### src/rtl/life_sequencer_if.sv
// Engine handshake bundle between the generation sequencer (master) and the
// Game-of-Life scan engine (slave).
interface life_sequencer_if;
    logic [63:0] eng_board;
    logic        eng_start;
    logic [63:0] eng_next_state;
    logic        eng_done;

    modport master (
        output eng_board,
        output eng_start,
        input  eng_next_state,
        input  eng_done
    );

    modport slave (
        input  eng_board,
        input  eng_start,
        output eng_next_state,
        output eng_done
    );
endinterface

### src/rtl/life_sequencer.sv
// Generation sequencer: owns the 64-cell board, launches one engine pass per
// generation (free-run tick or single step) and commits the engine result.
module life_sequencer #(
    parameter int TICK_DIV       = 1000000,
    parameter int TIMEOUT        = 255,
    parameter bit HALT_ON_STABLE = 1'b1
) (
    input  logic                    clk,
    input  logic                    rst_n,
    input  logic [63:0]             seed_i,
    input  logic                    load_i,
    input  logic                    run_i,
    input  logic                    step_i,
    life_sequencer_if.master        eng,
    output logic [63:0]             board_o,
    output logic [15:0]             gen_count_o,
    output logic                    busy_o,
    output logic                    stable_o,
    output logic                    extinct_o,
    output logic                    timeout_err_o
);

    localparam int TW = (TICK_DIV < 2) ? 1 : $clog2(TICK_DIV);
    localparam int WW = (TIMEOUT < 1) ? 1 : $clog2(TIMEOUT + 1);
    localparam logic [TW-1:0] TICK_LAST = TW'(TICK_DIV - 1);
    localparam logic [WW-1:0] WD_LAST   = WW'(TIMEOUT);

    localparam logic [1:0] ST_IDLE      = 2'd0;
    localparam logic [1:0] ST_WAIT_DONE = 2'd1;
    localparam logic [1:0] ST_COMMIT    = 2'd2;

    logic [1:0]    state_q,      state_d;
    logic [63:0]   board_q,      board_d;
    logic [63:0]   result_q,     result_d;
    logic [15:0]   gen_q,        gen_d;
    logic          stable_q,     stable_d;
    logic          extinct_q,    extinct_d;
    logic          terr_q,       terr_d;
    logic          start_q,      start_d;
    logic [TW-1:0] tick_cnt_q,   tick_cnt_d;
    logic [WW-1:0] wd_q,         wd_d;

    logic tick;
    logic halt;

    assign tick = (tick_cnt_q == TICK_LAST);
    assign halt = HALT_ON_STABLE & (stable_q | extinct_q);

    // The rate counter free-runs regardless of FSM state or load.
    assign tick_cnt_d = tick ? '0 : tick_cnt_q + 1'b1;

    always_comb begin
        state_d   = state_q;
        board_d   = board_q;
        result_d  = result_q;
        gen_d     = gen_q;
        stable_d  = stable_q;
        extinct_d = extinct_q;
        terr_d    = terr_q;
        start_d   = start_q;
        wd_d      = wd_q;

        if (load_i) begin
            // Any eng_done arriving together with load is simply not looked at.
            board_d   = seed_i;
            gen_d     = '0;
            stable_d  = 1'b0;
            extinct_d = 1'b0;
            terr_d    = 1'b0;
            start_d   = 1'b0;
            state_d   = ST_IDLE;
        end else begin
            case (state_q)
                ST_IDLE: begin
                    if (step_i || (run_i && tick && !halt)) begin
                        state_d = ST_WAIT_DONE;
                        start_d = 1'b1;
                        wd_d    = '0;
                    end
                end
                ST_WAIT_DONE: begin
                    // A done in the very cycle the watchdog expires still counts.
                    if (eng.eng_done) begin
                        result_d = eng.eng_next_state;
                        start_d  = 1'b0;
                        state_d  = ST_COMMIT;
                    end else if (wd_q == WD_LAST) begin
                        terr_d  = 1'b1;
                        start_d = 1'b0;
                        state_d = ST_IDLE;
                    end else begin
                        wd_d = wd_q + 1'b1;
                    end
                end
                ST_COMMIT: begin
                    stable_d  = (result_q == board_q);
                    extinct_d = (result_q == 64'd0);
                    board_d   = result_q;
                    gen_d     = gen_q + 16'd1;
                    state_d   = ST_IDLE;
                end
                default: begin
                    start_d = 1'b0;
                    state_d = ST_IDLE;
                end
            endcase
        end
    end

    always_ff @(posedge clk or negedge rst_n) begin
        if (!rst_n) begin
            state_q    <= ST_IDLE;
            board_q    <= '0;
            result_q   <= '0;
            gen_q      <= '0;
            stable_q   <= 1'b0;
            extinct_q  <= 1'b0;
            terr_q     <= 1'b0;
            start_q    <= 1'b0;
            tick_cnt_q <= '0;
            wd_q       <= '0;
        end else begin
            state_q    <= state_d;
            board_q    <= board_d;
            result_q   <= result_d;
            gen_q      <= gen_d;
            stable_q   <= stable_d;
            extinct_q  <= extinct_d;
            terr_q     <= terr_d;
            start_q    <= start_d;
            tick_cnt_q <= tick_cnt_d;
            wd_q       <= wd_d;
        end
    end

    assign eng.eng_board  = board_q;
    assign eng.eng_start  = start_q;
    assign board_o        = board_q;
    assign gen_count_o    = gen_q;
    assign busy_o         = (state_q != ST_IDLE);
    assign stable_o       = stable_q;
    assign extinct_o      = extinct_q;
    assign timeout_err_o  = terr_q;

endmodule

### src/flat_wrapper.sv
// flat-port wrapper written by rule: the top's interface ports become plain ports
module life_sequencer_flat 
#(
    parameter int TICK_DIV       = 1000000,
    parameter int TIMEOUT        = 255,
    parameter bit HALT_ON_STABLE = 1'b1
)
  (clk, rst_n, seed_i, load_i, run_i, step_i, board_o, gen_count_o, busy_o, stable_o, extinct_o, timeout_err_o, eng_eng_board, eng_eng_start, eng_eng_next_state, eng_eng_done);
  life_sequencer_if eng_i ();
  input  logic clk;
  input  logic rst_n;
  input  logic [63:0] seed_i;
  input  logic load_i;
  input  logic run_i;
  input  logic step_i;
  output logic [63:0] board_o;
  output logic [15:0] gen_count_o;
  output logic busy_o;
  output logic stable_o;
  output logic extinct_o;
  output logic timeout_err_o;
  output wire logic [$bits(eng_i.eng_board)-1:0] eng_eng_board;
  output wire logic [$bits(eng_i.eng_start)-1:0] eng_eng_start;
  input wire logic [$bits(eng_i.eng_next_state)-1:0] eng_eng_next_state;
  input wire logic [$bits(eng_i.eng_done)-1:0] eng_eng_done;
  assign eng_eng_board = eng_i.eng_board;
  assign eng_eng_start = eng_i.eng_start;
  assign eng_i.eng_next_state = eng_eng_next_state;
  assign eng_i.eng_done = eng_eng_done;
  life_sequencer #(.TICK_DIV(TICK_DIV), .TIMEOUT(TIMEOUT), .HALT_ON_STABLE(HALT_ON_STABLE)) u_core (.clk(clk), .rst_n(rst_n), .seed_i(seed_i), .load_i(load_i), .run_i(run_i), .step_i(step_i), .eng(eng_i), .board_o(board_o), .gen_count_o(gen_count_o), .busy_o(busy_o), .stable_o(stable_o), .extinct_o(extinct_o), .timeout_err_o(timeout_err_o));
endmodule
### config.mk
export PLATFORM = ihp-sg13g2
export DESIGN_NAME = life_sequencer_flat
export DESIGN_NICKNAME = d
export VERILOG_FILES = /design/src/rtl/life_sequencer_if.sv /design/src/rtl/life_sequencer.sv /design/src/flat_wrapper.sv
export SDC_FILE = /design/constraint.sdc
export NUM_CORES = 1
export LEC_CHECK = 0
export ABC_AREA = 1
export BUFFER_PORTS_ARGS = -buffer_cell sg13g2_buf_2
export CAP_MARGIN = 20
export CELL_PAD_IN_SITES_DETAIL_PLACEMENT = 1
export CELL_PAD_IN_SITES_GLOBAL_PLACEMENT = 1
export CORE_ASPECT_RATIO = 0.75
export CORE_MARGIN = 20
export CORE_UTILIZATION = 44
export DETAILED_ROUTE_END_ITERATION = 12
export GPL_TIMING_DRIVEN = 0
export PLACE_DENSITY = 0.85
export SLEW_MARGIN = 20
export SYNTH_ARGS = -nofsm -noshare
export SYNTH_HDL_FRONTEND = slang
export SYNTH_SLANG_ARGS = --single-unit
### constraint.sdc
create_clock -name clk -period 4 [get_ports clk]
set_input_delay 0.6 -clock clk [delete_from_list [all_inputs] [get_ports clk]]
set_output_delay 0.6 -clock clk [all_outputs]
set_load 0.005 [all_outputs]
### ihp-sg13g2_excerpts/config.mk
# Excerpt of ihp-sg13g2/config.mk
# A value set with ?= is a default, which the design's own settings replace.
export DONT_USE_CELLS += \
sg13g2_lgcp_1 \
sg13g2_sighold \
sg13g2_slgcp_1 \
sg13g2_dfrbp_2
export IO_PLACER_V ?= Metal2
export IO_PLACER_H ?= Metal3
export MIN_ROUTING_LAYER    ?= Metal2
export MAX_ROUTING_LAYER    ?= Metal5
### ihp-sg13g2_excerpts/tech.lef
# Excerpt of ihp-sg13g2/lef/sg13g2_tech.lef
LAYER Metal2
  TYPE ROUTING ;
  DIRECTION VERTICAL ;
  PITCH 0.48 ;
  WIDTH 0.20 ;
END Metal2
LAYER Metal3
  TYPE ROUTING ;
  DIRECTION HORIZONTAL ;
  PITCH 0.42 ;
  WIDTH 0.20 ;
END Metal3
LAYER Metal4
  TYPE ROUTING ;
  DIRECTION VERTICAL ;
  PITCH 0.48 ;
  WIDTH 0.20 ;
END Metal4
LAYER Metal5
  TYPE ROUTING ;
  DIRECTION HORIZONTAL ;
  PITCH 0.42 ;
  WIDTH 0.20 ;
END Metal5
# Excerpt of ihp-sg13g2/lef/sg13g2_stdcell.lef
SITE CoreSite
  CLASS CORE ;
  SIZE 0.48 BY 3.78 ;
END CoreSite
### ihp-sg13g2_excerpts/setRC.tcl
# Excerpt of ihp-sg13g2/setRC.tcl
# Resistance in kohm and capacitance in pF, per um of wire. Final timing uses extracted values instead.
set_layer_rc -layer Metal2 -resistance 2.53519E-03 -capacitance 1.69121E-04
set_layer_rc -layer Metal3 -resistance 1.54329E-03 -capacitance 1.82832E-04
set_layer_rc -layer Metal4 -resistance 6.31424E-04 -capacitance 1.66454E-04
set_layer_rc -layer Metal5 -resistance 6.84051E-04 -capacitance 8.57431E-05
set_wire_rc -signal -resistance 2.07259E-03 -capacitance 1.73072E-04
set_wire_rc -clock -resistance 2.48603E-03 -capacitance 1.44812E-04
### ihp-sg13g2_excerpts/cells.lib
/* An excerpt, not the whole library; the values are those that the flow read. It holds, for a
   selection of cell families, the type with the most total area after synthesis (run 1). It also
   covers part of the worst setup path after layout (run 1). Delay tables are given for some arcs of
   that path, cut to the rows and columns near its slews and loads. Other cells, attributes and
   tables are omitted. */
/* ihp-sg13g2/lib/sg13g2_stdcell_typ_1p20V_25C.lib */
library (sg13g2_stdcell_typ_1p20V_25C) {
  delay_model : table_lookup;
  capacitive_load_unit (1,pf);
  leakage_power_unit : "1pW";
  time_unit : "1ns";
  voltage_unit : "1V";
  nom_temperature : 25;
  nom_voltage : 1.2;
  operating_conditions (sg13g2_stdcell_typ_1p20V_25C) {
    process : 1;
    temperature : 25;
    voltage : 1.2;
  }
  lu_table_template (TIMING_DELAY_7x7ds1) {
    variable_1 : input_net_transition;
    variable_2 : total_output_net_capacitance;
  }
  cell (sg13g2_a21oi_1) {
    area : 9.072;
    cell_leakage_power : 114.477;
    pin (Y) {
      direction : "output";
      function : "!((A1*A2)+B1)";
      timing () {
        related_pin : "A2";
        timing_sense : negative_unate;
        timing_type : combinational;
        cell_fall (TIMING_DELAY_7x7ds1) {
          index_1 ("0.0966, 0.174, 0.3294");
          index_2 ("0.001, 0.0234, 0.039");
          values ( \
            "0.0725252, 0.175583, 0.240124", \
            "0.0914559, 0.207923, 0.275062", \
            "0.117786, 0.261257, 0.336195" \
          );
        }
      }
    }
    pin (A1) {
      direction : "input";
      capacitance : 0.00301392;
    }
    pin (A2) {
      direction : "input";
      capacitance : 0.00304949;
    }
    pin (B1) {
      direction : "input";
      capacitance : 0.00287829;
    }
  }
  cell (sg13g2_buf_1) {
    area : 7.2576;
    cell_leakage_power : 110.317;
    pin (X) {
      direction : "output";
      function : "A";
      timing () {
        related_pin : "A";
        timing_sense : positive_unate;
        timing_type : combinational;
        cell_rise (TIMING_DELAY_7x7ds1) {
          index_1 ("0.0186, 0.0966, 0.174, 0.3294");
          index_2 ("0.0234, 0.039, 0.0648, 0.108");
          values ( \
            "0.115315, 0.158891, 0.230819, 0.350969", \
            "0.149228, 0.192875, 0.26469, 0.385024", \
            "0.170779, 0.214343, 0.286279, 0.406452", \
            "0.202704, 0.246186, 0.317797, 0.437829" \
          );
        }
      }
    }
    pin (A) {
      direction : "input";
      capacitance : 0.00226339;
    }
  }
  cell (sg13g2_dfrbpq_1) {
    area : 48.9888;
    cell_leakage_power : 510.516;
    pin (Q) {
      direction : "output";
      function : "IQ";
    }
    pin (CLK) {
      direction : "input";
      capacitance : 0.00276968;
    }
    pin (D) {
      direction : "input";
      capacitance : 0.00141962;
    }
    pin (RESET_B) {
      direction : "input";
      capacitance : 0.00508666;
    }
    ff (IQ,IQN) {
      clear : "RESET_B'";
      clocked_on : "CLK";
      next_state : "D";
    }
  }
  cell (sg13g2_inv_1) {
    area : 5.4432;
    pin (Y) {
      direction : "output";
      function : "!(A)";
      timing () {
        related_pin : "A";
        timing_sense : negative_unate;
        timing_type : combinational;
        cell_fall (TIMING_DELAY_7x7ds1) {
          index_1 ("0.174, 0.3294, 0.6408");
          index_2 ("0.0234, 0.039");
          values ( \
            "0.151895, 0.196172", \
            "0.20284, 0.259958", \
            "0.278092, 0.355484" \
          );
        }
      }
    }
    pin (A) {
      direction : "input";
      capacitance : 0.00286745;
    }
  }
  cell (sg13g2_nand2_1) {
    area : 7.2576;
    cell_leakage_power : 81.2456;
    pin (Y) {
      direction : "output";
      function : "!(A*B)";
      timing () {
        related_pin : "B";
        timing_sense : negative_unate;
        timing_type : combinational;
        cell_rise (TIMING_DELAY_7x7ds1) {
          index_1 ("0.0186, 0.0966, 0.174");
          index_2 ("0.001, 0.0234, 0.039");
          values ( \
            "0.0264791, 0.090237, 0.133536", \
            "0.0522366, 0.133473, 0.178013", \
            "0.0659379, 0.1681, 0.217453" \
          );
        }
      }
    }
    pin (A) {
      direction : "input";
      capacitance : 0.00288593;
    }
    pin (B) {
      direction : "input";
      capacitance : 0.00297812;
    }
  }
  cell (sg13g2_nor2_1) {
    area : 7.2576;
    cell_leakage_power : 82.9235;
    pin (Y) {
      direction : "output";
      function : "!(A+B)";
    }
    pin (A) {
      direction : "input";
      capacitance : 0.00304068;
    }
    pin (B) {
      direction : "input";
      capacitance : 0.00291906;
    }
  }
}
# == After elaboration in Yosys (flattened, before gate mapping) ==
# Cells that the tools add are included.
# totals
regBits,178
latch_bits,0
ram_bits,0
rom_bits,0
input_bits,134
out_inout_bits,149
wordCells,70
mem_count,0
# op_classes
addsub,3
n_mul,0
div_mod_pow,0
order_cmp,0
eq_ne,12
shift,0
n_mux,27
n_bitwise,2
n_reduce_logical,16
# op_table
operator,count
$mux 64,2
$eq 64x64->1,1
$logic_not 64->1,1
$mux 16,2
$mux 8,3
$add 20x1->20 const B,1
$eq 20x20->1 const B,1
$mux 20,1
$add 16x1->16 const B,1
$pmux 8 s2,1
$mux 1,12
$reduce_bool 2->1,5
$reduce_and 3->1,3
$add 8x1->8 const B,1
$eq 8x8->1 const B,1
$mux 2,4
$ne 2x2->1 const B,4
$reduce_and 5->1,1
$ne 4x3->1 const B,1
$pmux 2 s2,1
$ne 3x2->1 const B,1
$pmux 1 s3,1
$eq 2x1->1 const B,1
$eq 2x2->1 const B,1
other kinds (8),9

# == Longest topological paths before layout ==
# Gate-level depths: netlist (run 1).
# depth
depth_word,7
ltp_mapped,15
depth_no_buf,15

# == Worst setup path after synthesis (run 1) ==
# Ideal clock, no wire load.
# synth_timing
path_type,register -> register
startpoint,register u_core.tick_cnt_q[0]
endpoint,register u_core.tick_cnt_q[19]
setup_time_ns,0.119
t_arrival_ns,1.554
required_time_ns,3.881
slack_ns,2.327
path_stages_with_launch,12
n_path_buf,0
synth_period_minus_slack_ns,1.673
cell_sequence,dfrbpq_1 > nand2_2 > nor3_2 > nand4_1 > nor3_2 > nand3_1 > nor3_2 > nand3_1 > nor3_2 > nand2_2 > nand2b_2 > nor2b_2
# synth_between
elab_chain_cells,2
word_cells_on_any_way,3
classes_between,add/sub: 1; eq/ne: 1; mux: 1
# synth_rtl
item,line,source
from (decl),life_sequencer.sv:40,"logic [TW-1:0] tick_cnt_q, tick_cnt_d;"
from (signal assigned),life_sequencer.sv:131,tick_cnt_q <= tick_cnt_d;
$add 20x1->20 or $eq 20x20->1 (tied branches),"life_sequencer.sv:50, life_sequencer.sv:46",
$mux 20 (*),life_sequencer.sv:50,assign tick_cnt_d = tick ? '0 : tick_cnt_q + 1'b1;
named net u_core.tick_cnt_d[19],life_sequencer.sv:40,
# The timed path passes the listed nets; every way through them passes the cells marked *.
# A chain may end at the register's enable or synchronous reset.

# == Worst setup path after layout (run 1) ==
# layout_timing
startpoint,input load_i
endpoint,register u_core.result_q[58]
# layout_between
elab_chain_cells,2
# layout_rtl
item,line,source
from (decl),flat_wrapper.sv:13,input logic load_i;
$not 1->1 (no source line),-,
$reduce_and 3->1 (no source line),-,
to (signal assigned),life_sequencer.sv:125,result_q <= result_d;
to (decl),life_sequencer.sv:34,"logic [63:0] result_q, result_d;"
# No other way between the ends.

# == The excerpt's cells in the synthesized netlist (run 1) ==
# synth_cell_usage
cell,count,area_um2
dfrbpq_1,178,8720.0
nand2_1,208,1509.6
nor2_1,104,754.8
buf_1,98,711.2
a21oi_1,56,508.0
inv_1,93,506.2
types not in the excerpt (17),286,3149.2
total,1023,15859.0

# == Slew, load and delay along the final worst setup path (run 1) ==
# With extracted wires. A load is pins plus wire; the timer also models wire resistance, so a delay can differ from the table's value at that load.
# layout_path_start
path_type,input -> register
input_arrival_ns,0.6000
# layout_path_arcs
cell,pins,edges,input_wire_delay_ns,in_slew_ns,output_load_pF,cell_delay_ns
buf_1,A to X,rise to rise,0.0000,0.0001,0.0423,0.1588
buf_1,A to X,rise to rise,0.0016,0.1776,0.0658,0.2879
inv_1,A to Y,rise to fall,0.0042,0.2721,0.0341,0.2194
nand2_1,B to Y,fall to rise,0.0000,0.1614,0.0028,0.0718
buf_1,A to X,rise to rise,0.0000,0.0516,0.0281,0.1424
buf_1,A to X,rise to rise,0.0008,0.1207,0.0477,0.2232
buf_1,A to X,rise to rise,0.0006,0.1989,0.0273,0.1864
buf_1,A to X,rise to rise,0.0002,0.1181,0.0684,0.2784
buf_1,A to X,rise to rise,0.0002,0.2824,0.0253,0.1979
buf_1,A to X,rise to rise,0.0004,0.1107,0.0508,0.2292
a21oi_1,A2 to Y,rise to fall,0.0006,0.2115,0.0041,0.1146
# layout_capture
t_arrival_ns,2.7189
required_time_ns,4.2461
slack_ns,1.5272

==> metrics.yaml, run 1 <==
grt:
  track_usage: 0.127
  grt_pass1_wl_microns: 74400
  antenna_found_initial: 0
  grt.overflow.total: 0
  grt_max_degree: 17
  grt_pass1_vias: 9038
clock_network:
  clockBufferDepth: 3
  cts-htree-levels: 5
  path_clk_slew_ns: 0.03
  cts_setup_buffers: 0
  numCtsBuffers: 49
  cts_repair_resize_count: 0
  cts_sinks: 178
  cts_tree: "done"
  root_buffer: "buf_8"
  clk_latency_ns: 0.38
  holdBufCountCts: 0
final_layout:
  syn_to_final_growth_pct: 29.1
  final_nets: 1556
  diodes: 0
  drive_above_1_share: 0.236
  fin_util: 0.589
  final_cell_mix: "281 x buf_2, 208 x nand2_1, 178 x dfrbpq_1"
  final_common_cell: "buf_2"
  layoutNonFillerInstCount: 1434
drt:
  drt_first_iter_violations: 498
  via_per_inst: 6.01
  wl_microns: 51500
  drt-metal2-wl_microns: 25900
  vias: 8618
  firstDrtPassIters: 5
  drt.antenna.violating_nets: 0
  wl_per_cell_microns: 35.9
  dr_wl_metal4_microns: 1230
  metal3_length_microns: 24400
  drc: 0
sta:
  timing.fmax_mhz: 404
  finalCriticalPeriod_ns: 2.47
  relSlewSlack: 0.865
  clock_skew_ns: 0.00590
  finalMaxSlewViolations: 0
  max_slew.worst_pin.slew_ns: 0.339
  setup_viol: 0
  whs_ns: 0.291
  hold_viol: 0
  fin_crit_sh: 0.618
  drv_fanout: 1
  grt_setup_unrepaired: "false"
  timing.setup.tns_ns: 0
die:
  die_x_microns: 259
  tap_cells: 0
  ios: 283
  fp.dieH_microns: 204
  dieArea_sq_um: 53000
  start_util: 0.456
  rows: 42
  core_sq_um: 34700
synth:
  ys.flop_type: "dfrbpq_1"
  ys_seq_area_frac: 0.550
  synth_nets: 1157
  yosysWarnings: 1
  ys_ff_latch: 178
  synth_area_sq_um: 15900
  synth_cell_types: 23
  syn_inst: 1023
  avgSynthCellArea_sq_um: 15.5
placed_design:
  gp_congestion: 0.621
  place_inst: 1371
  io_buffers: 281
  post-dp-hpwl_microns: 41300
critical_path:
  reg2reg_depth: 11
  r2r-end: "u_core.tick_cnt_q[17]$_DFF_PN0_"
  path_class: "primary input to flop"
  arrival_ns: 2.72
  end_kind: "flop"
  r2r_setup_slack_ns: 1.92
  rr_startpoint: "u_core.tick_cnt_q[0]$_DFF_PN0_"
  critPathCapture: "u_core.result_q[58]$_DFFE_PN0P_"
  crit_required_ns: 4.25
  cp_max_fo: 8
  critPathLaunch: "load_i"
  start_kind: "primary input"
worst_hold_path:
  hold_path.class: "flop to flop"
run_status:
  violations: "fanout limit"
  status: "finished with violations"
power:
  p_per_area_nw_per_um2: 291
  p_leak_nw: 870
  ir_drop_mv: 8.44
run:
  max-cap-violations: 0
-- routing by layer --
layer   global-route usage  up-vias  part of all wire
Metal2               0.302     4150              0.50
Metal1                   -     4267                 -
Metal4             0.00116        2             0.024
Metal5                   0        -           0.00031
Metal3               0.214      199              0.47
-- kinds of logic (layout without fill, tap and decap cells) --
| kind of cell | count (synthesis) | after routing | share of synthesized area |
|---|---|---|---|
| and+or+nand+nor | 498 | 498 | 0.257 |
| buffers and inverters | 191 | 602 | 0.0768 |
| DFF | 178 | 178 | 0.550 |
| AOI/OAI and AO/OA | 102 | 102 | 0.0620 |
| xor gates and xnor gates | 34 | 34 | 0.0311 |
| muxes | 20 | 20 | 0.0229 |
-- state kept, by name (all words and copies together) (netlist names) --
name and count:
u_core.result_q 64, u_core.stable_o 1, u_core.board_o 64, u_core.wd_q 8
u_core.timeout_err_o 1, u_core.eng.eng_start 1, u_core.extinct_o 1, u_core.state_q 2
u_core.tick_cnt_q 20, u_core.gen_count_o 16
-- power breakdown --
group	total (mW)	switching [mW]	internal, mW
clock	1.81	0.613	1.20
sequential	3.22	0.304	2.92
combinational	0.930	0.527	0.404
-- synthesized netlist by cell type, drive strengths merged, types with 12 or more instances --
master,number,area share
a21oi,56,0.032
a22oi,17,0.012
buf,98,0.045
dfrbpq,178,0.55
inv,93,0.032
mux2,20,0.023
nand2,210,0.097
nand2b,12,0.0072
nand3,70,0.040
nand4,25,0.017
nor2,104,0.048
nor2b,17,0.010
nor3,32,0.020
nor4,24,0.016
o21ai,24,0.014
xnor2,18,0.016
xor2,16,0.015
-- worst min-delay path by stage --
| stage | startpoint | slack (ns) | endpoint | cells past startpoint |
|---|---|---|---|---|
| 2_1_floorplan | u_core.tick_cnt_q[0]$_DFF_PN0_ | 0.26 | u_core.tick_cnt_q[0]$_DFF_PN0_ | 1 |
| 5_1_grt | u_core.tick_cnt_q[2]$_DFF_PN0_ | 0.30 | u_core.tick_cnt_q[2]$_DFF_PN0_ | 1 |
| 6_report | u_core.tick_cnt_q[2]$_DFF_PN0_ | 0.29 | u_core.tick_cnt_q[2]$_DFF_PN0_ | 1 |
| 3_3_place_gp | u_core.tick_cnt_q[0]$_DFF_PN0_ | 0.27 | u_core.tick_cnt_q[0]$_DFF_PN0_ | 1 |
| 4_1_cts | u_core.tick_cnt_q[8]$_DFF_PN0_ | 0.29 | u_core.tick_cnt_q[8]$_DFF_PN0_ | 2 |
| 3_5_place_dp | u_core.tick_cnt_q[2]$_DFF_PN0_ | 0.27 | u_core.tick_cnt_q[2]$_DFF_PN0_ | 1 |
-- area by class of cell --
type | instances | area (sq um)
buffer | 98 | 711
clock buffer | 49 | 1500
clock inverter | 14 | 76.2
fill | 2409 | 14300
inverter | 93 | 506
multi-input combinational | 654 | 5920
sequential | 178 | 8720
timing repair buffer | 348 | 3040
-- through the flow --
stage | worst slack (ns) | power (mW) | instance area [sq um]
2_1_floorplan | 2.33 | 3.59 | 15900
3_3_place_gp | 0.854 | 4.09 | 18400
3_5_place_dp | 1.17 | 4.13 | 18900
4_1_cts | 1.56 | 5.94 | 20500
5_1_grt | 1.40 | 6.16 | 20500
6_report | 1.53 | 5.96 | 20500
-- worst max-delay path, stage by stage --
cell     delay [ns]
buf_1          0.16
buf_1          0.29
inv_1          0.22
nand2_1        0.07
buf_1          0.14
buf_1          0.22
buf_1          0.19
buf_1          0.28
buf_1          0.20
buf_1          0.23
a21oi_1        0.11
Power figures use the tool's default switching activity.
==> run 2: changes to the inputs <==
- ABC_AREA: 1 -> 0
- CORE_UTILIZATION: 44 -> 38
- PLACE_DENSITY: 0.85 -> 0.76
- clock period: 4 -> 2 ns (I/O delays scaled with it)
==> run 2 against run 1 <==
- the run still ends with fanout limit unresolved
- count of clock-buffer cells in the layout unchanged
- flip-flop and latch count unchanged
- clock skew decreased by 0.0021 ns
- global-route usage decreased by 2.0 points
- largest power group unchanged
- non-clock buffer count increased by 28
- largest cell class unchanged
- clock power increased by 98%
- die area increased by 16%
- via count decreased by 5.6%
- final area increased by 2.7%
- synthesized cell count decreased by 6.1%
==> metrics.yaml, run 2 <==
run_status:
  status: "finished with violations"
  violations: "fanout limit"
placed_design:
  placed_cell_area_sq_um: 19400
  post-dp-hpwl_microns: 41900
  io_buffers: 281
  gp_congestion: 0.586
  preCtsSetupSlack_ns: -0.122
die:
  core_sq_um: 41600
  rows: 46
  dieArea_sq_um: 61400
  start_util: 0.394
  tap_cells: 0
  fp.dieH_microns: 220
  die_x_microns: 280
  ios: 283
drt:
  dr_wl_metal4_microns: 1110
  drt_first_iter_violations: 338
  firstDrtPassIters: 6
  drc: 0
  drt.antenna.violating_nets: 0
  wl_per_cell_microns: 37.1
  drt-metal2-wl_microns: 25200
  vias: 8137
  wl_microns: 51100
  via_per_inst: 5.90
  metal3_length_microns: 24800
clock_network:
  root_buffer: "buf_8"
  cts-htree-levels: 5
  cts_sinks: 178
  clockBufferDepth: 3
  numCtsBuffers: 49
  holdBufCountCts: 0
  clk_latency_ns: 0.37
  path_clk_slew_ns: 0.03
  cts_tree: "done"
synth:
  ys_ff_latch: 178
  ys.flop_type: "dfrbpq_1"
  synth_area_sq_um: 16400
  yosysTopAreaCell: "dfrbpq_1"
  yosys-top-cells-area: "dfrbpq_1 53%, mux2_1 6.2%, o21ai_1 5.1%, buf_1 4.9%, nand2_1 4.4%"
  synth_top_cells_by_count: "178 x dfrbpq_1, 110 x buf_1, 99 x nand2_1, 92 x o21ai_1, 71 x a21oi_1"
  ys_seq_area_frac: 0.533
  avgSynthCellArea_sq_um: 17.0
  synth_cell_types: 31
  syn_inst: 961
  yosysMostFrequentCell: "dfrbpq_1"
  synth_top_area_share: 0.533
  yosysWarnings: 1
  synth_nets: 1095
sta:
  hold_viol: 0
  finalMaxSlewViolations: 0
  timing.setup.tns_ns: 0
  setup_ws_ns: 0.190
  finalCriticalPeriod_ns: 1.81
  setup_viol: 0
  clock_skew_ns: 0.00380
  whs_ns: 0.0917
  max_slew.worst_pin.slew_ns: 0.422
  timing.fmax_mhz: 553
  drv_fanout: 1
  fin_crit_sh: 0.905
  relSlewSlack: 0.832
  grt_setup_unrepaired: "false"
final_layout:
  fillCellCount: 2840
  design_area_sq_um: 21000
  multi_input_area_sq_um: 6530
  diodes: 0
  final_nets: 1500
  final_cell_mix: "294 x buf_2, 178 x dfrbpq_1, 177 x buf_1"
  drive_above_1_share: 0.253
  syn_to_final_growth_pct: 28.5
  regArea_sq_um: 8720
  final_common_cell: "buf_2"
critical_path:
  path_cells: "buf_1 -> buf_2 -> nand2b_1 -> nor3_1 -> buf_1 -> buf_2 -> buf_2 -> buf_2 -> buf_2 -> mux2_1"
  start_kind: "flop"
  end_kind: "flop"
  cp_slowest_cell: "dfrbpq_1"
  arrival_ns: 2.06
  crit_required_ns: 2.25
  cp_max_fo: 8
  path_common_cell: "buf_2"
  critPathMaxStageDelay_ns: 0.23
  path_class: "flop to flop"
grt:
  grt_max_degree: 17
  grt.overflow.total: 0
  grt_pass1_vias: 8924
  track_usage: 0.107
  grt_pass1_wl_microns: 72700
  antenna_found_initial: 0
run:
  max-cap-violations: 0
power:
  p_leak_nw: 1290
  ir_drop_mv: 9.47
  p_per_area_nw_per_um2: 514
worst_hold_path:
  hold_path.class: "primary input to flop"
## run 2: cell count changes after synthesis, moves of 12 or more
cell / previous run / this run
a21oi_1: 56 / 71
and2_1: 4 / 61
buf_1: 98 / 110
inv_1: 93 / 35
mux2_1: 20 / 56
nand2_1: 208 / 99
nand2b_1: 11 / 25
nand3_1: 70 / 16
nor2_1: 104 / 45
nor2b_1: 16 / 2
nor3_1: 28 / 4
o21ai_1: 24 / 92
xnor2_1: 18 / 43
xor2_1: 16 / 29
## run 2: per-layer routing
| metal | share of wire | global-route usage |
|---|---|---|
| Metal5 | 0.00070 | 0 |
| Metal3 | 0.49 | 0.190 |
| Metal4 | 0.022 | 0.00287 |
| Metal2 | 0.49 | 0.241 |
## run 2: metrics by stage
step / std cells / power [mW] / util
final: 1378 / 10.8 / 0.506
after floorplan: 961 / 6.46 / -
after CTS: 1378 / 10.8 / 0.506
after detailed placement: 1315 / 7.25 / 0.468
after global placement: 1242 / 7.19 / 0.455
after global routing: 1378 / 11.2 / 0.506
## run 2: power breakdown
part / internal (mW) / switching (mW)
logic: 0.681 / 0.675
registers: 5.45 / 0.418
clock network: 2.39 / 1.19
## run 2: path summary, 6_finish.rpt
kind | from | end | slack, ns | depth (start not counted)
max in group asynchronous | rst_n | u_core.board_o[6]$_DFFE_PN0P_ | 0.84 | 6
min | eng_eng_next_state[58] | u_core.result_q[58]$_DFFE_PN0P_ | 0.09 | 3
min reg2reg | u_core.tick_cnt_q[5]$_DFF_PN0_ | u_core.tick_cnt_q[5]$_DFF_PN0_ | 0.29 | 1
max | u_core.state_q[0]$_DFFE_PN0P_ | u_core.result_q[56]$_DFFE_PN0P_ | 0.19 | 10
max reg2reg | u_core.state_q[0]$_DFFE_PN0P_ | u_core.result_q[56]$_DFFE_PN0P_ | 0.19 | 10
min in group asynchronous | rst_n | u_core.result_q[58]$_DFFE_PN0P_ | 0.47 | 3
## run 2: repair_timing
| item | CTS | global route |
|---|---|---|
| gates resized for setup | 2 | 4 |
| setup buffers | 0 | 0 |
| endpoints found under the setup margin | 24 | 24 |
## run 2: critical path: cells and delay by family, from the launching register on
kind,cells,cell delay [ns]
buffers and inverters,7,1.07
DFF,1,0.23
muxes,1,0.19
and+or+nand+nor,2,0.18
## run 2: final cells by class
cell class | instances | area share
multi-input cells | 628 | 0.310
flip-flops and latches | 178 | 0.415
clock inverters | 14 | 0.00362
clock buffers | 49 | 0.0715
plain buffers | 120 | 0.0439
repair buffers | 354 | 0.147
inverters | 35 | 0.00906
## run 2: kinds of logic (layout without fill, tap and decap cells)
logic type | Yosys count | in the layout | share of synthesized area
mux | 56 | 56 | 0.0621
flops | 178 | 178 | 0.533
compound gates | 180 | 180 | 0.102
simple gates | 320 | 320 | 0.171
buf+inv | 155 | 572 | 0.0681
xor+xnor | 72 | 72 | 0.0639
==> run 3: changes to the inputs <==
--- a/config.mk
+++ b/config.mk
@@ -18,2 +18,3 @@
 export PLACE_DENSITY = 0.76
+export RECOVER_POWER = 50
 export SLEW_MARGIN = 20
==> constraint.sdc (replaced) <==
create_clock -name clk -period 2 [get_ports clk]
set_input_delay 0.1 -clock clk [delete_from_list [all_inputs] [get_ports clk]]
set_output_delay 0.1 -clock clk [all_outputs]
set_load 0.005 [all_outputs]
==> run 3 against run 2 <==
- the flow still finishes with violations (fanout limit)
- sequential share of layout area is 3.4 points lower
- hold slack worse by 0.066 ns
- clock power hardly changed
- combinational power is 12% higher
- largest cell class unchanged
==> metrics.yaml, run 3 (same netlist as run 2, synthesis figures left out) <==
run_status:
  status: "finished with violations"
  violations: "fanout limit"
sta:
  drv_fanout: 1
  whs_ns: 0.0256
  timing.fmax_mhz: 550
  finalMaxSlewViolations: 0
  fin_crit_sh: 0.909
  clock_skew_ns: 0.00461
  relSlewSlack: 0.852
  max_slew.worst_pin.slew_ns: 0.371
  finalCriticalPeriod_ns: 1.82
  grt_setup_unrepaired: "false"
  setup_viol: 0
  hold_viol: 0
drt:
  via_per_inst: 5.94
  drt.antenna.violating_nets: 0
  wl_microns: 54800
  wl_per_cell_microns: 36.4
  firstDrtPassIters: 4
  drt_first_iter_violations: 401
  vias: 8946
  drc: 0
final_layout:
  multi_input_area_sq_um: 6530
  final_cell_mix: "279 x buf_1, 192 x buf_2, 178 x dfrbpq_1"
  layoutNonFillerInstCount: 1506
  regArea_sq_um: 8720
  fin_util: 0.552
  syn_to_final_growth_pct: 40.2
  fillCellCount: 2787
  final_nets: 1628
  final_common_cell: "buf_1"
  diodes: 0
  drive_above_1_share: 0.163
grt:
  grt_pass1_wl_microns: 79100
  track_usage: 0.115
  antenna_found_initial: 0
  grt_pass1_vias: 9639
  grt.overflow.total: 0
  grt_max_degree: 17
placed_design:
  io_buffers: 281
  gp_congestion: 0.586
  place_inst: 1315
  post-dp-hpwl_microns: 41900
die:
  dieArea_sq_um: 61400
  fp.dieH_microns: 220
  tap_cells: 0
  core_sq_um: 41600
  ios: 283
  rows: 46
  die_x_microns: 280
  start_util: 0.394
critical_path:
  critPathBufInv: 7
  reg2reg_depth: 10
  end_kind: "flop"
  cp_max_fo: 8
  start_kind: "flop"
  path_class: "flop to flop"
  cp_slowest_cell: "dfrbpq_1"
  critPathMaxStageDelay_ns: 0.23
  arrival_ns: 2.07
  crit_cells: 10
  path_cells: "buf_1 -> buf_2 -> nand2b_1 -> nor3_1 -> buf_1 -> buf_2 -> buf_2 -> buf_2 -> buf_2 -> mux2_1"
  path_common_cell: "buf_2"
  cpLargestDelayFamily: "buffers and inverters"
  crit_required_ns: 2.25
run:
  max-cap-violations: 0
power:
  p_per_area_nw_per_um2: 480
  p_leak_nw: 1190
  ir_drop_mv: 6.18
clock_network:
  path_clk_slew_ns: 0.03
  cts_tree: "done"
  clk_latency_ns: 0.37
  root_buffer: "buf_8"
  cts-htree-levels: 5
  cts_sinks: 178
  clockBufferDepth: 3
  numCtsBuffers: 49
  cts_setup_buffers: 0
worst_hold_path:
  hold_path.class: "primary input to flop"
  whs_path_depth: 4
-- run 3: changes by cell type in the layout (fill, tap and decap cells not counted) --
cell and change:
buf_2 -102, buf_1 +102, dlygate4sd3_1 +128
-- run 3: power by group --
part / internal [mW] / total, mW / switching (mW)
combinational: 0.784 / 1.52 / 0.735
clock: 2.40 / 3.60 / 1.21
sequential: 5.45 / 5.88 / 0.425
-- run 3: worst paths after layout --
path	end	startpoint	slack, ns
max	u_core.result_q[53]$_DFFE_PN0P_	u_core.state_q[0]$_DFFE_PN0P_	0.18
min	u_core.timeout_err_o$_DFFE_PN0P_	eng_eng_done	0.03
max reg2reg	u_core.result_q[53]$_DFFE_PN0P_	u_core.state_q[0]$_DFFE_PN0P_	0.18
min reg2reg	u_core.tick_cnt_q[5]$_DFF_PN0_	u_core.tick_cnt_q[5]$_DFF_PN0_	0.29
max in group asynchronous	u_core.board_o[16]$_DFFE_PN0P_	rst_n	1.03
min in group asynchronous	u_core.result_q[36]$_DFFE_PN0P_	rst_n	0.28
-- run 3: per-layer routing --
metal | vias up | global-route usage | wire, microns
Metal4 | 5 | 0.00525 | 1600
Metal2 | 4306 | 0.273 | 27800
Metal3 | 201 | 0.192 | 25300
Metal1 | 4434 | - | -
Metal5 | - | 0 | 50
-- run 3: stage by stage --
stage,setup TNS [ns],instance area [sq um],setup WS (ns),power (mW)
4_1_cts,0,23100,0.0218,11.0
3_3_place_gp,-102.64,18900,-0.692,7.19
5_1_grt,0,22900,0.0275,11.4
3_5_place_dp,-1.73,19400,-0.122,7.25
6_report,0,22900,0.181,11.0
2_1_floorplan,0,16400,0.602,6.46
-- run 3: layout make-up --
| cell class | count | area share |
|---|---|---|
| Buffer | 120 | 0.0403 |
| Multi-Input combinational cell | 628 | 0.285 |
| Clock buffer | 49 | 0.0656 |
| Inverter | 35 | 0.00831 |
| Timing Repair Buffer | 482 | 0.218 |
| Sequential cell | 178 | 0.380 |
| Clock inverter | 14 | 0.00332 |
-- run 3: worst reg2reg max path, stage by stage, from the launching register on --
cell and delay, ns:
dfrbpq_1 0.23, buf_1 0.13, buf_2 0.15, nand2b_1 0.09
nor3_1 0.09, buf_1 0.19, buf_2 0.14, buf_2 0.17
buf_2 0.15, buf_2 0.18, mux2_1 0.19
-- run 3: what timing repair did --
action / CTS / global route
pin swaps: 0 / 0
hold buffers: 128 / 0
endpoints found under the hold margin: 128 / 0
resized for setup: 2 / 4
setup endpoints to repair: 24 / 24
